### src/rtl/reg_mem_pkg.sv
//------------------------------------------------------------------------------
// Module : reg_mem_pkg
// Brief  : Shared FSM state type and even-parity helper for reg_mem.
// Rev    : 1.0 - initial release
//------------------------------------------------------------------------------
`default_nettype none

package reg_mem_pkg;

  typedef enum logic [0:0] {
    ST_IDLE = 1'b0,
    ST_FILL = 1'b1
  } state_e;

  // Widest word the parity helper accepts; narrower words are zero-extended.
  localparam int PAR_MAX_W = 64;

  function automatic logic par_even(input logic [PAR_MAX_W-1:0] word);
    return ^word;
  endfunction

endpackage

`default_nettype wire

### src/rtl/reg_mem_if.sv
//------------------------------------------------------------------------------
// Module : reg_mem_if
// Brief  : Write/read/fill bus of reg_mem; master drives requests, slave answers.
// Rev    : 1.0 - initial release
//------------------------------------------------------------------------------
`default_nettype none

interface reg_mem_if #(
  parameter int WIDTH = 8,
  parameter int AW    = 6
);

  logic             we;
  logic [AW-1:0]    wadd;
  logic [WIDTH-1:0] Din;
  logic             re;
  logic [AW-1:0]    radd;
  logic [WIDTH-1:0] Dout;
  logic             rvalid;
  logic             init_req;
  logic [WIDTH-1:0] init_val;
  logic             busy;
  logic             wr_drop;
  logic             perr;

  modport master (
    output we, wadd, Din, re, radd, init_req, init_val,
    input  Dout, rvalid, busy, wr_drop, perr
  );

  modport slave (
    input  we, wadd, Din, re, radd, init_req, init_val,
    output Dout, rvalid, busy, wr_drop, perr
  );

endinterface

`default_nettype wire

### src/rtl/reg_word.sv
//------------------------------------------------------------------------------
// Module : reg_word
// Brief  : One storage word with asynchronous active-high clear and write enable.
// Rev    : 1.0 - initial release
//------------------------------------------------------------------------------
`default_nettype none

module reg_word #(
  parameter int W = 8
) (
  input  wire logic         clk,
  input  wire logic         clr,
  input  wire logic         we,
  input  wire logic [W-1:0] d,
  output logic      [W-1:0] q
);

  logic [W-1:0] word_q;
  logic [W-1:0] word_d;

  always_comb begin
    word_d = we ? d : word_q;
  end

  always_ff @(posedge clk or posedge clr) begin
    if (clr) begin
      word_q <= '0;
    end else begin
      word_q <= word_d;
    end
  end

  assign q = word_q;

endmodule

`default_nettype wire

### src/rtl/reg_mem.sv
//------------------------------------------------------------------------------
// Module : reg_mem
// Brief  : DEPTH x WIDTH flop register file with registered read port and a
//          sequential bulk-fill engine. Define REG_MEM_PARITY_EN for per-word
//          even parity with a read-time perr pulse.
// Rev    : 1.0 - initial release
//------------------------------------------------------------------------------
`default_nettype none

module reg_mem
  import reg_mem_pkg::*;
#(
  parameter int WIDTH = 8,
  parameter int DEPTH = 64
) (
  input  wire logic clk,
  input  wire logic Cl,
  reg_mem_if.slave  bus
);

  localparam int AW = $clog2(DEPTH);
`ifdef REG_MEM_PARITY_EN
  localparam int PW = 1;
`else
  localparam int PW = 0;
`endif
  localparam int WW = WIDTH + PW;

  state_e           state_q, state_d;
  logic [AW-1:0]    ptr_q, ptr_d;
  logic [WIDTH-1:0] fill_val_q, fill_val_d;
  logic [WIDTH-1:0] dout_q, dout_d;
  logic             rvalid_q, rvalid_d;
  logic             wr_drop_q, wr_drop_d;
  logic             perr_q, perr_d;

  logic             fill;
  logic [WIDTH-1:0] wr_data;
  logic [WW-1:0]    wr_word;
  logic [WW-1:0]    rd_word;
  logic [DEPTH-1:0] word_we;
  logic [WW-1:0]    words [DEPTH];

  assign fill    = (state_q == ST_FILL);
  assign wr_data = fill ? fill_val_q : bus.Din;

`ifdef REG_MEM_PARITY_EN
  assign wr_word = {par_even(PAR_MAX_W'(wr_data)), wr_data};
`else
  assign wr_word = wr_data;
`endif

  // The fill owns every word while it runs; user writes are locked out.
  for (genvar i = 0; i < DEPTH; i++) begin : g_word
    assign word_we[i] = fill ? (ptr_q == AW'(i))
                             : (bus.we && (bus.wadd == AW'(i)));

    reg_word #(.W(WW)) u_word (
      .clk (clk),
      .clr (Cl),
      .we  (word_we[i]),
      .d   (wr_word),
      .q   (words[i])
    );
  end

  // Addresses with no matching word fall through to zero.
  always_comb begin
    rd_word = '0;
    for (int i = 0; i < DEPTH; i++) begin
      if (bus.radd == AW'(i)) rd_word = words[i];
    end
  end

  always_comb begin
    state_d    = state_q;
    ptr_d      = ptr_q;
    fill_val_d = fill_val_q;
    dout_d     = bus.re ? rd_word[WIDTH-1:0] : dout_q;
    rvalid_d   = bus.re;
    wr_drop_d  = fill && bus.we;
    perr_d     = 1'b0;
`ifdef REG_MEM_PARITY_EN
    perr_d     = bus.re && (rd_word[WIDTH] != par_even(PAR_MAX_W'(rd_word[WIDTH-1:0])));
`endif
    unique case (state_q)
      ST_IDLE: begin
        if (bus.init_req) begin
          state_d    = ST_FILL;
          ptr_d      = '0;
          fill_val_d = bus.init_val;
        end
      end
      ST_FILL: begin
        ptr_d = ptr_q + AW'(1);
        if (ptr_q == AW'(DEPTH - 1)) begin
          state_d = ST_IDLE;
          ptr_d   = '0;
        end
      end
      default: state_d = ST_IDLE;
    endcase
  end

  always_ff @(posedge clk or posedge Cl) begin
    if (Cl) begin
      state_q    <= ST_IDLE;
      ptr_q      <= '0;
      fill_val_q <= '0;
      dout_q     <= '0;
      rvalid_q   <= 1'b0;
      wr_drop_q  <= 1'b0;
      perr_q     <= 1'b0;
    end else begin
      state_q    <= state_d;
      ptr_q      <= ptr_d;
      fill_val_q <= fill_val_d;
      dout_q     <= dout_d;
      rvalid_q   <= rvalid_d;
      wr_drop_q  <= wr_drop_d;
      perr_q     <= perr_d;
    end
  end

  assign bus.Dout    = dout_q;
  assign bus.rvalid  = rvalid_q;
  assign bus.busy    = fill;
  assign bus.wr_drop = wr_drop_q;
  assign bus.perr    = perr_q;

endmodule

`default_nettype wire
### src/flat_wrapper.sv
// flat-port wrapper written by rule: the top's interface ports become plain ports
module reg_mem_flat import reg_mem_pkg::*;
#(
  parameter int WIDTH = 8,
  parameter int DEPTH = 64
)
  (clk, Cl, bus_we, bus_wadd, bus_Din, bus_re, bus_radd, bus_init_req, bus_init_val, bus_Dout, bus_rvalid, bus_busy, bus_wr_drop, bus_perr);
  reg_mem_if #(.WIDTH(WIDTH)) bus_i ();
  input  wire logic clk;
  input  wire logic Cl;
  input wire logic [$bits(bus_i.we)-1:0] bus_we;
  input wire logic [$bits(bus_i.wadd)-1:0] bus_wadd;
  input wire logic [$bits(bus_i.Din)-1:0] bus_Din;
  input wire logic [$bits(bus_i.re)-1:0] bus_re;
  input wire logic [$bits(bus_i.radd)-1:0] bus_radd;
  input wire logic [$bits(bus_i.init_req)-1:0] bus_init_req;
  input wire logic [$bits(bus_i.init_val)-1:0] bus_init_val;
  output wire logic [$bits(bus_i.Dout)-1:0] bus_Dout;
  output wire logic [$bits(bus_i.rvalid)-1:0] bus_rvalid;
  output wire logic [$bits(bus_i.busy)-1:0] bus_busy;
  output wire logic [$bits(bus_i.wr_drop)-1:0] bus_wr_drop;
  output wire logic [$bits(bus_i.perr)-1:0] bus_perr;
  assign bus_i.we = bus_we;
  assign bus_i.wadd = bus_wadd;
  assign bus_i.Din = bus_Din;
  assign bus_i.re = bus_re;
  assign bus_i.radd = bus_radd;
  assign bus_i.init_req = bus_init_req;
  assign bus_i.init_val = bus_init_val;
  assign bus_Dout = bus_i.Dout;
  assign bus_rvalid = bus_i.rvalid;
  assign bus_busy = bus_i.busy;
  assign bus_wr_drop = bus_i.wr_drop;
  assign bus_perr = bus_i.perr;
  reg_mem #(.WIDTH(WIDTH), .DEPTH(DEPTH)) u_core (.clk(clk), .Cl(Cl), .bus(bus_i));
endmodule
### config.mk
export PLATFORM = ihp-sg13g2
export DESIGN_NAME = reg_mem_flat
export DESIGN_NICKNAME = d
export VERILOG_FILES = /design/src/rtl/reg_mem_pkg.sv /design/src/rtl/reg_mem_if.sv /design/src/rtl/reg_word.sv /design/src/rtl/reg_mem.sv /design/src/flat_wrapper.sv
export SDC_FILE = /design/constraint.sdc
export NUM_CORES = 1
export LEC_CHECK = 0
export ABC_AREA = 1
export BUFFER_PORTS_ARGS = -buffer_cell sg13g2_buf_2
export CORE_MARGIN = 20
export CORE_UTILIZATION = 30
export DETAILED_ROUTE_END_ITERATION = 8
export SYNTH_ARGS = -nofsm -noshare
export SYNTH_HDL_FRONTEND = slang
export SYNTH_SLANG_ARGS = --single-unit
### constraint.sdc
create_clock -name clk -period 12.29 [get_ports clk]
set_clock_uncertainty 0.05 [all_clocks]
set_input_delay 1.229 -clock clk [delete_from_list [all_inputs] [get_ports clk]]
set_output_delay 1.229 -clock clk [all_outputs]
set_load 0.005 [all_outputs]
==> flow_metrics.tcl, run 1 <==
set metrics [dict create \
    n_antenna_cell 0 \
    syn-cell-area_um2 50900 \
    tritoncts "built" \
    cts.sinks 537 \
    finalCriticalPeriod_ps 3420 \
    coreArea_um2 168000 \
    fin_crit_sh_pct 27.9 \
    hold_viol 0 \
    fin_hold_ws_ps 244 \
    holdCritPathClass "register to register" \
    synth_top_cell_by_area "dfrbpq_1" \
    cts_made_buffers 85 \
    cts_max_level 4 \
    rsz0062_at_grt "false" \
    grt_pass1_wl_um 204000 \
    wire_per_inst_um 41.3 \
    antenna_found_initial 0 \
    worst-setup-path-type "input port to asynchronous set/reset pin" \
    synthMostInstantiatedCell "nor2_1" \
    place_hpwl_um 116000 \
    clockBufferDepth 3 \
    postCtsSetupRepairBufs 0 \
    vias 24900 \
    die_h_um 452 \
    finalSetupViolCount 0 \
    start_util_pct 30.3 \
    cp.required_ps 12410 \
    fmax_ghz 0.292 \
    ys_types 28 \
    max_slew_margin_pct 67.9 \
    worstPathArrival_ps 3540 \
    slew_viol_final 0 \
    track_usage_pct 9.13 \
    critPathTopFamily "buffers and inverters" \
    ys_seq_elements 537 \
    clk_latency_ps 340 \
    syn_to_final_growth_pct 6.77 \
    synth_cells 3272 \
    fanout_violations 1 \
    cp_common_cell "buf_1" \
    pwr_density_cell_nw_per_um2 124 \
    grt-ovfl-total 0 \
    io_pins 45 \
    outcome "finished with violations" \
    cts-resized-gates 0 \
    die_area_um2 204000 \
    timing.setup.tns_ps 0 \
    layout-drive-gt1-share_pct 6.07 \
    power.total_mw 6.76 \
    ys_warn_count 1 \
    synth_commonest_cells "nor2_1, dfrbpq_1, nand2_1, a21oi_1, nand3_1" \
    vdd_drop_max_mv 2.02 \
    cp_slowest_cell "buf_1" \
    drtIter0Drc 2099 \
    worst_slew_pin_slew_ps 804 \
    die_x_um 452 \
    root_buffer "buf_16" \
    first_pass_iters 5 \
    final_nets 3548 \
    port_buffers 43 \
    crit_chain "buf_2, inv_1, buf_1, buf_1, buf_1, buf_1, buf_1, buf_1, buf_1, buf_1, buf_1" \
    rows 108 \
    synth_nets 3305 \
    synth_area_leaders "dfrbpq_1, nor2_1, a21oi_1" \
    routed_wl_um 146000 \
    fillerInstances 11000 \
    place.gp.congestion 0.530 \
    tap_cells 0 \
    hold_buffers 0 \
    cp-start-kind "input port" \
    final.setup.worst_slack_ps 8870 \
    grt_max_degree 17 \
    grt_pass1_vias 24200 \
    cap_violations 0 \
    violations "max-fanout violations" \
    ys.flop_type "dfrbpq_1" \
    leakage_nw 7380 \
    viasPerCell 7.05 \
    pre_cts_ws_ps 8510 \
    worstPathBufferInverterCount 11 \
    clkTransAtPathRegs_ps 30 \
    synth_top_area_share_pct 51.7 \
    endpoint_kind "asynchronous set/reset pin" \
    synth.avg_cell_area_um2 15.6 \
    ant_nets 0 \
    register_area_um2 26300 \
    ys_seq_area_share_pct 51.7 \
    max_stage_delay_ps 280 \
    multi_input_area_um2 19400 \
    drcViolationCount 0 \
    critPathMaxFanout 8 \
]
[kinds of logic (layout without fill, tap and decap cells)]
| kind of cell | after synthesis | after routing | share of synthesized area, % |
|---|---|---|---|
| and+or+nand+nor | 1673 | 1673 | 26.3 |
| AOI/OAI and AO/OA | 626 | 626 | 11.6 |
| DFF | 537 | 537 | 51.7 |
| buffers and inverters | 427 | 682 | 10.1 |
| muxes | 8 | 8 | 0.285 |
| other | 1 | 1 | 0.0143 |
[worst paths after layout]
path | start | endpoint | slack (ps) | cells past startpoint
setup / recovery | Cl | u_core.bus.Dout[1]$_DFFE_PP0P_ | 8870 | 11
hold / removal | u_core.g_word[31].u_word.q[4]$_DFFE_PP0P_ | u_core.g_word[31].u_word.q[4]$_DFFE_PP0P_ | 240 | 2
setup reg to reg | u_core.bus.busy$_DFF_PP0_ | u_core.g_word[53].u_word.q[1]$_DFFE_PP0P_ | 9640 | 9
hold reg to reg | u_core.g_word[31].u_word.q[4]$_DFFE_PP0P_ | u_core.g_word[31].u_word.q[4]$_DFFE_PP0P_ | 240 | 2
max in group clk | bus_radd[4] | u_core.bus.Dout[5]$_DFFE_PP0P_ | 8910 | 17
min in group asynchronous | Cl | u_core.g_word[49].u_word.q[1]$_DFFE_PP0P_ | 1160 | 2
[through the flow]
step | util [%] | instances | area (um^2)
floorplan | - | 3272 | 50900
global placement | 29.7 | 3428 | 49900
detailed placement | 29.7 | 3428 | 49900
CTS | 32.4 | 3527 | 54300
global route | 32.4 | 3527 | 54300
finish | 32.4 | 3527 | 54300
[placed cells by master, fill, tap and decap left out, drive strengths merged]
cell type,synthesis,routed
o21ai,114,114
nor3,43,43
nand2b,5,5
a22oi,3,3
nand2,479,479
nand3,383,383
and2,62,62
dfrbpq,537,537
buf,312,566
mux2,8,8
inv,115,116
tielo,1,1
nor2,673,673
nor2b,24,24
a21o,62,62
nor4,4,4
a21oi,447,447
[worst reg2reg max path: cells and delay by family (launching register included)]
| kind | cells | stage delay, ps |
|---|---|---|
| AO/OA/AOI/OAI | 2 | 730 |
| flip-flops | 1 | 230 |
| AND/OR/NAND/NOR | 1 | 80 |
| buffers and inverters | 6 | 1420 |
[report_power, final]
part	internal, mW	total [mW]	switching [mW]
logic	0.368	1.21	0.839
registers	3.49	3.81	0.316
clock network	1.16	1.74	0.576
[cell type report]
type | instances | area share [%]
repair buffers | 468 | 6.39
flip-flops and latches | 537 | 48.4
multi-input cells | 2307 | 35.8
clock buffers | 98 | 8.18
clock inverters | 1 | 0.0100
inverters | 115 | 1.23
tie cells | 1 | 0.0134
[sequential cells by signal (all words and copies together) (netlist names)]
| register | cells |
|---|---|
| u_core.bus.Dout | 8 |
| u_core.bus.rvalid | 1 |
| u_core.bus.wr_drop | 1 |
| u_core.bus.busy | 1 |
| u_core.ptr_q | 6 |
| u_core.fill_val_q | 8 |
| u_core.g_word.u_word.q | 512 |
[routing by layer]
metal	part of all wire (%)	wire length, um	vias up	track usage (%)
Metal5	0.51	746	-	0.128
Metal3	46	66500	1078	15.0
Metal2	47	67800	12200	21.2
Metal1	-	-	11600	-
Metal4	7.3	10600	35	0.804
No activity file was read; power rests on OpenSTA's default activity.
==> run 2: changes to the inputs <==
- clock period: 12.29 -> 3.47 ns (I/O delays scaled with it)
==> flow_metrics.tcl, run 2 (synthesized netlist as in run 1, its figures left out) <==
set metrics [dict create \
    max_slew_margin_pct 58.1 \
    outcome "finished with violations" \
    clk_latency_ps 350 \
    tap_cells 0 \
    largest_reg_flops 512 \
    drtIter0Drc 2264 \
    rows 108 \
    place_hpwl_um 118000 \
    antenna_found_initial 1 \
    die_x_um 452 \
    fillerInstances 11000 \
    vias 25200 \
    pwr-share-clk_pct 25.5 \
    fmax_ghz 0.380 \
    violations "max-fanout violations" \
    p_switching_mw 6.21 \
    final_common_cell "nor2_1" \
    r2r_slack_ps 1060 \
    routed_wl_um 148000 \
    drcViolationCount 0 \
    n_antenna_cell 0 \
    vdd_drop_max_mv 9.53 \
    track_usage_pct 9.29 \
    clockBufferDepth 3 \
    wire_per_inst_um 41.8 \
    leakage_nw 7370 \
    postCtsSetupRepairBufs 0 \
    design_area_um2 54600 \
    combPwrFrac_pct 18.3 \
    tritoncts "built" \
    switching_share_pct 25.8 \
    port_buffers 43 \
    cts_max_level 4 \
    finalCriticalPeriod_ps 2630 \
    finalSetupViolCount 0 \
    rsz0062_at_grt "false" \
    first_pass_iters 5 \
    grt-ovfl-total 0 \
    cp-start-kind "input port" \
    place_area_um2 50100 \
    coreArea_um2 168000 \
    cts.sinks 537 \
    root_buffer "buf_16" \
    viasPerCell 7.08 \
    timing.setup.tns_ps 0 \
    pwr_density_cell_nw_per_um2 440 \
    grt_pass1_vias 24300 \
    fin_crit_sh_pct 75.7 \
    worst-setup-path-type "input port to register" \
    endpoint_kind "register" \
    cap_violations 0 \
    fanout_violations 1 \
    critPathMaxFanout 8 \
    final_nets 3573 \
    cts-resized-gates 0 \
    power.internal_mw 17.8 \
    start_util_pct 30.3 \
    mostFrequentLayoutCells "nor2_1, dfrbpq_1, nand2_1, a21oi_1, buf_1" \
    utilization_pct 32.5 \
    cts_made_buffers 85 \
    p_seq_share_pct 56.2 \
    clkTransAtPathRegs_ps 20 \
    layout-drive-gt1-share_pct 6.53 \
    place.gp.congestion 0.557 \
    ant_nets 0 \
    syn_to_final_growth_pct 7.22 \
    hold_viol 0 \
    grt_max_degree 17 \
    worstPathArrival_ps 2790 \
    grt_pass1_wl_um 207000 \
    slew_viol_final 0 \
    power.total_mw 24.0 \
    cp.required_ps 3630 \
    io_pins 45 \
    worst_slew_pin_slew_ps 1050 \
    die_h_um 452 \
    die_area_um2 204000 \
    fin_hold_ws_ps 136 \
    holdCritPathClass "input port to register" \
]
[run 2: cell types whose count changed in the layout (fill, tap and decap cells not counted), sizes merged]
cell | before | now
dlygate4sd3 | 0 | 1
buf | 566 | 590
[run 2: path summary, 6_finish.rpt]
kind | cells past startpoint | from | endpoint
max | 9 | bus_we | u_core.g_word[14].u_word.q[2]$_DFFE_PP0P_
min reg2reg | 2 | u_core.g_word[20].u_word.q[2]$_DFFE_PP0P_ | u_core.g_word[20].u_word.q[2]$_DFFE_PP0P_
min in group asynchronous | 2 | Cl | u_core.g_word[32].u_word.q[6]$_DFFE_PP0P_
max in group asynchronous | 6 | Cl | u_core.g_word[42].u_word.q[5]$_DFFE_PP0P_
min | 2 | bus_init_val[5] | u_core.fill_val_q[5]$_DFFE_PP0P_
max reg2reg | 6 | u_core.bus.busy$_DFF_PP0_ | u_core.g_word[14].u_word.q[2]$_DFFE_PP0P_
[run 2: what timing repair did]
| action | CTS | global route |
|---|---|---|
| endpoints found under the hold margin | 0 | 1 |
| hold buffers | 0 | 1 |
| endpoints found under the setup margin | 0 | 0 |
[run 2: metrics by stage]
step,instances,setup slack [ps]
3_5_place_dp,3452,728
6_report,3552,842
5_1_grt,3552,904
4_1_cts,3551,1130
2_1_floorplan,3272,564
3_3_place_gp,3452,714
[run 2: layout make-up]
cell class                 count  area (um^2)  share of cell area [%]
sequential                   537        26300                    48.2
multi-input combinational   2307        19400                    35.6
clock buffer                  98         4450                    8.15
timing repair buffer         493         3700                    6.77
inverter                     115          671                    1.23
tie                            1         7.26                  0.0133
clock inverter                 1         5.44                 0.00997
[run 2: per-layer routing]
metal | GRT usage [%] | up-vias | routed length [um]
Metal1 | - | 11700 | -
Metal2 | 21.3 | 12200 | 67000
Metal3 | 15.5 | 1221 | 68400
Metal4 | 0.781 | 43 | 12100
Metal5 | 0.118 | - | 817
[run 2: power groups by stage]
stage	Clock (mW)	Combinational (mW)	Sequential, mW
6_report	6.14	4.39	13.5
5_1_grt	6.36	4.83	13.6
4_1_cts	6.11	4.28	13.5
3_5_place_dp	0	4.27	13.5
3_3_place_gp	0	4.16	13.5
2_1_floorplan	0	2.97	13.1
[run 2: critical path, stage by stage]
cell	delay, ps
dlygate4sd3_1	340
buf_2	80
inv_1	60
nor4_1	800
a21o_1	400
buf_1	280
buf_1	270
nor2_1	90
a21oi_1	90
==> run 3: changes to the inputs <==
- clock period: 3.47 -> 2.15 ns (I/O delays scaled with it)
==> flow_metrics.tcl, run 3 (synthesized netlist as in run 1, its figures left out) <==
set metrics [dict create \
    worst_slew_pin_slew_ps 861 \
    grt_max_degree 17 \
    cts_made_buffers 85 \
    antenna_found_initial 0 \
    cts_max_level 4 \
    grt_pass1_wl_um 211000 \
    wire_per_inst_um 41.4 \
    worst-setup-path-type "input port to register" \
    max_slew_margin_pct 65.7 \
    drcViolationCount 0 \
    largest_reg_flops 512 \
    place_area_um2 51200 \
    mostFrequentLayoutCells "nor2_1, dfrbpq_1, nand2_1, a21oi_1, buf_1" \
    rows 108 \
    endpoint "u_core.g_word[20].u_word.q[4]$_DFFE_PP0P_" \
    first_pass_iters 5 \
    drtIter0Drc 2037 \
    die_h_um 452 \
    port_buffers 43 \
    fin_hold_ws_ps 149 \
    die_area_um2 204000 \
    r2r_start "u_core.bus.busy$_DFF_PP0_" \
    r2r_slack_ps 200 \
    worstPathArrival_ps 2110 \
    final_nets 3666 \
    pwr_density_cell_nw_per_um2 703 \
    cp.required_ps 2310 \
    tritoncts "built" \
    clockBufferDepth 3 \
    rsz0062_at_grt "false" \
    rr_worst_depth 10 \
    vias 25700 \
    track_usage_pct 9.47 \
    cts.sinks 537 \
    n_antenna_cell 0 \
    place.gp.congestion 0.550 \
    finalCriticalPeriod_ps 1950 \
    ant_nets 0 \
    metal2Wirelength_um 67900 \
    io_pins 45 \
    die_x_um 452 \
    root_buffer "buf_16" \
    viasPerCell 7.06 \
    slew_viol_final 0 \
    metal4_length_um 13200 \
    holdCritPathClass "input port to asynchronous set/reset pin" \
    place_inst 3536 \
    design_area_um2 55900 \
    place_hpwl_um 121000 \
    fanout_violations 1 \
    clkTransAtPathRegs_ps 20 \
    cap_violations 0 \
    vdd_drop_max_mv 14.0 \
    tap_cells 0 \
    stdcell_count 3645 \
    violations "max-fanout violations" \
    start_util_pct 30.3 \
    hold_viol 0 \
    leakage_nw 7320 \
    coreArea_um2 168000 \
    crit_start "bus_we" \
    syn_to_final_growth_pct 9.74 \
    critPathMaxFanout 8 \
    cts-resized-gates 0 \
    finalSetupViolCount 0 \
    wl_metal3_um 69600 \
    postCtsSetupRepairBufs 0 \
    grt_pass1_vias 24700 \
    fin_crit_sh_pct 90.9 \
    cp-start-kind "input port" \
    final_common_cell "nor2_1" \
    routed_wl_um 151000 \
    fmax_ghz 0.512 \
    rr_endpoint "u_core.g_word[38].u_word.q[5]$_DFFE_PP0P_" \
    clk_latency_ps 340 \
    grt-ovfl-total 0 \
    layout-drive-gt1-share_pct 9.16 \
    power.total_mw 39.3 \
    endpoint_kind "register" \
    outcome "finished with violations" \
]
run 3: layer usage:
metal   part of all wire, %  vias up  global-route usage, %
Metal1                    -    11800                      -
Metal3                   46     1324                   15.7
Metal5                 0.26        -                 0.0565
Metal4                  8.7       38                  0.948
Metal2                   45    12500                   21.8
run 3: worst min-delay path by stage:
stage	depth (start not counted)	startpoint	to	slack, ps
after floorplan	0	bus_re	u_core.bus.rvalid$_DFF_PP0_	200
after global routing	3	Cl	u_core.g_word[29].u_word.q[2]$_DFFE_PP0P_	60
after global placement	2	u_core.g_word[31].u_word.q[3]$_DFFE_PP0P_	u_core.g_word[31].u_word.q[3]$_DFFE_PP0P_	230
after detailed placement	2	u_core.g_word[31].u_word.q[3]$_DFFE_PP0P_	u_core.g_word[31].u_word.q[3]$_DFFE_PP0P_	230
after CTS	2	bus_re	u_core.bus.rvalid$_DFF_PP0_	70
final	3	Cl	u_core.g_word[29].u_word.q[2]$_DFFE_PP0P_	150
run 3: area by class of cell:
class	count	area [um^2]
Fill cell	10900	112000
Sequential cell	537	26300
Multi-Input combinational cell	2307	19400
Timing Repair Buffer	586	4970
Clock buffer	98	4450
Inverter	115	679
Tie cell	1	7.26
Clock inverter	1	5.44
run 3: worst max-delay path, stage by stage:
cell and delay (ps):
dlygate4sd3_1 340, buf_2 90, inv_1 70, nor4_1 370
buf_1 260, a21o_1 360, buf_1 250, nand2_1 90
o21ai_1 50
run 3: timing repair:
item,4_1_cts,5_1_grt
setup endpoints to repair,0,0
endpoints found under the hold margin,10,0
hold buffers,10,0
run 3: per-stage QoR:
stage	setup TNS (ps)	utilization, %	setup slack, ps
global route	0	33.3	70.0
global placement	-3.16	30.5	-3.16
floorplan	0	-	499
detailed placement	-25.4	30.5	-25.4
finish	0	33.3	195
CTS	0	33.3	252
run 3: where the power goes:
part	total [mW]	switching (mW)	internal, mW
Sequential	22.0	2.07	20.0
Clock	9.88	3.26	6.61
Combinational	7.35	4.93	2.41
Total	39.3	10.3	29.0
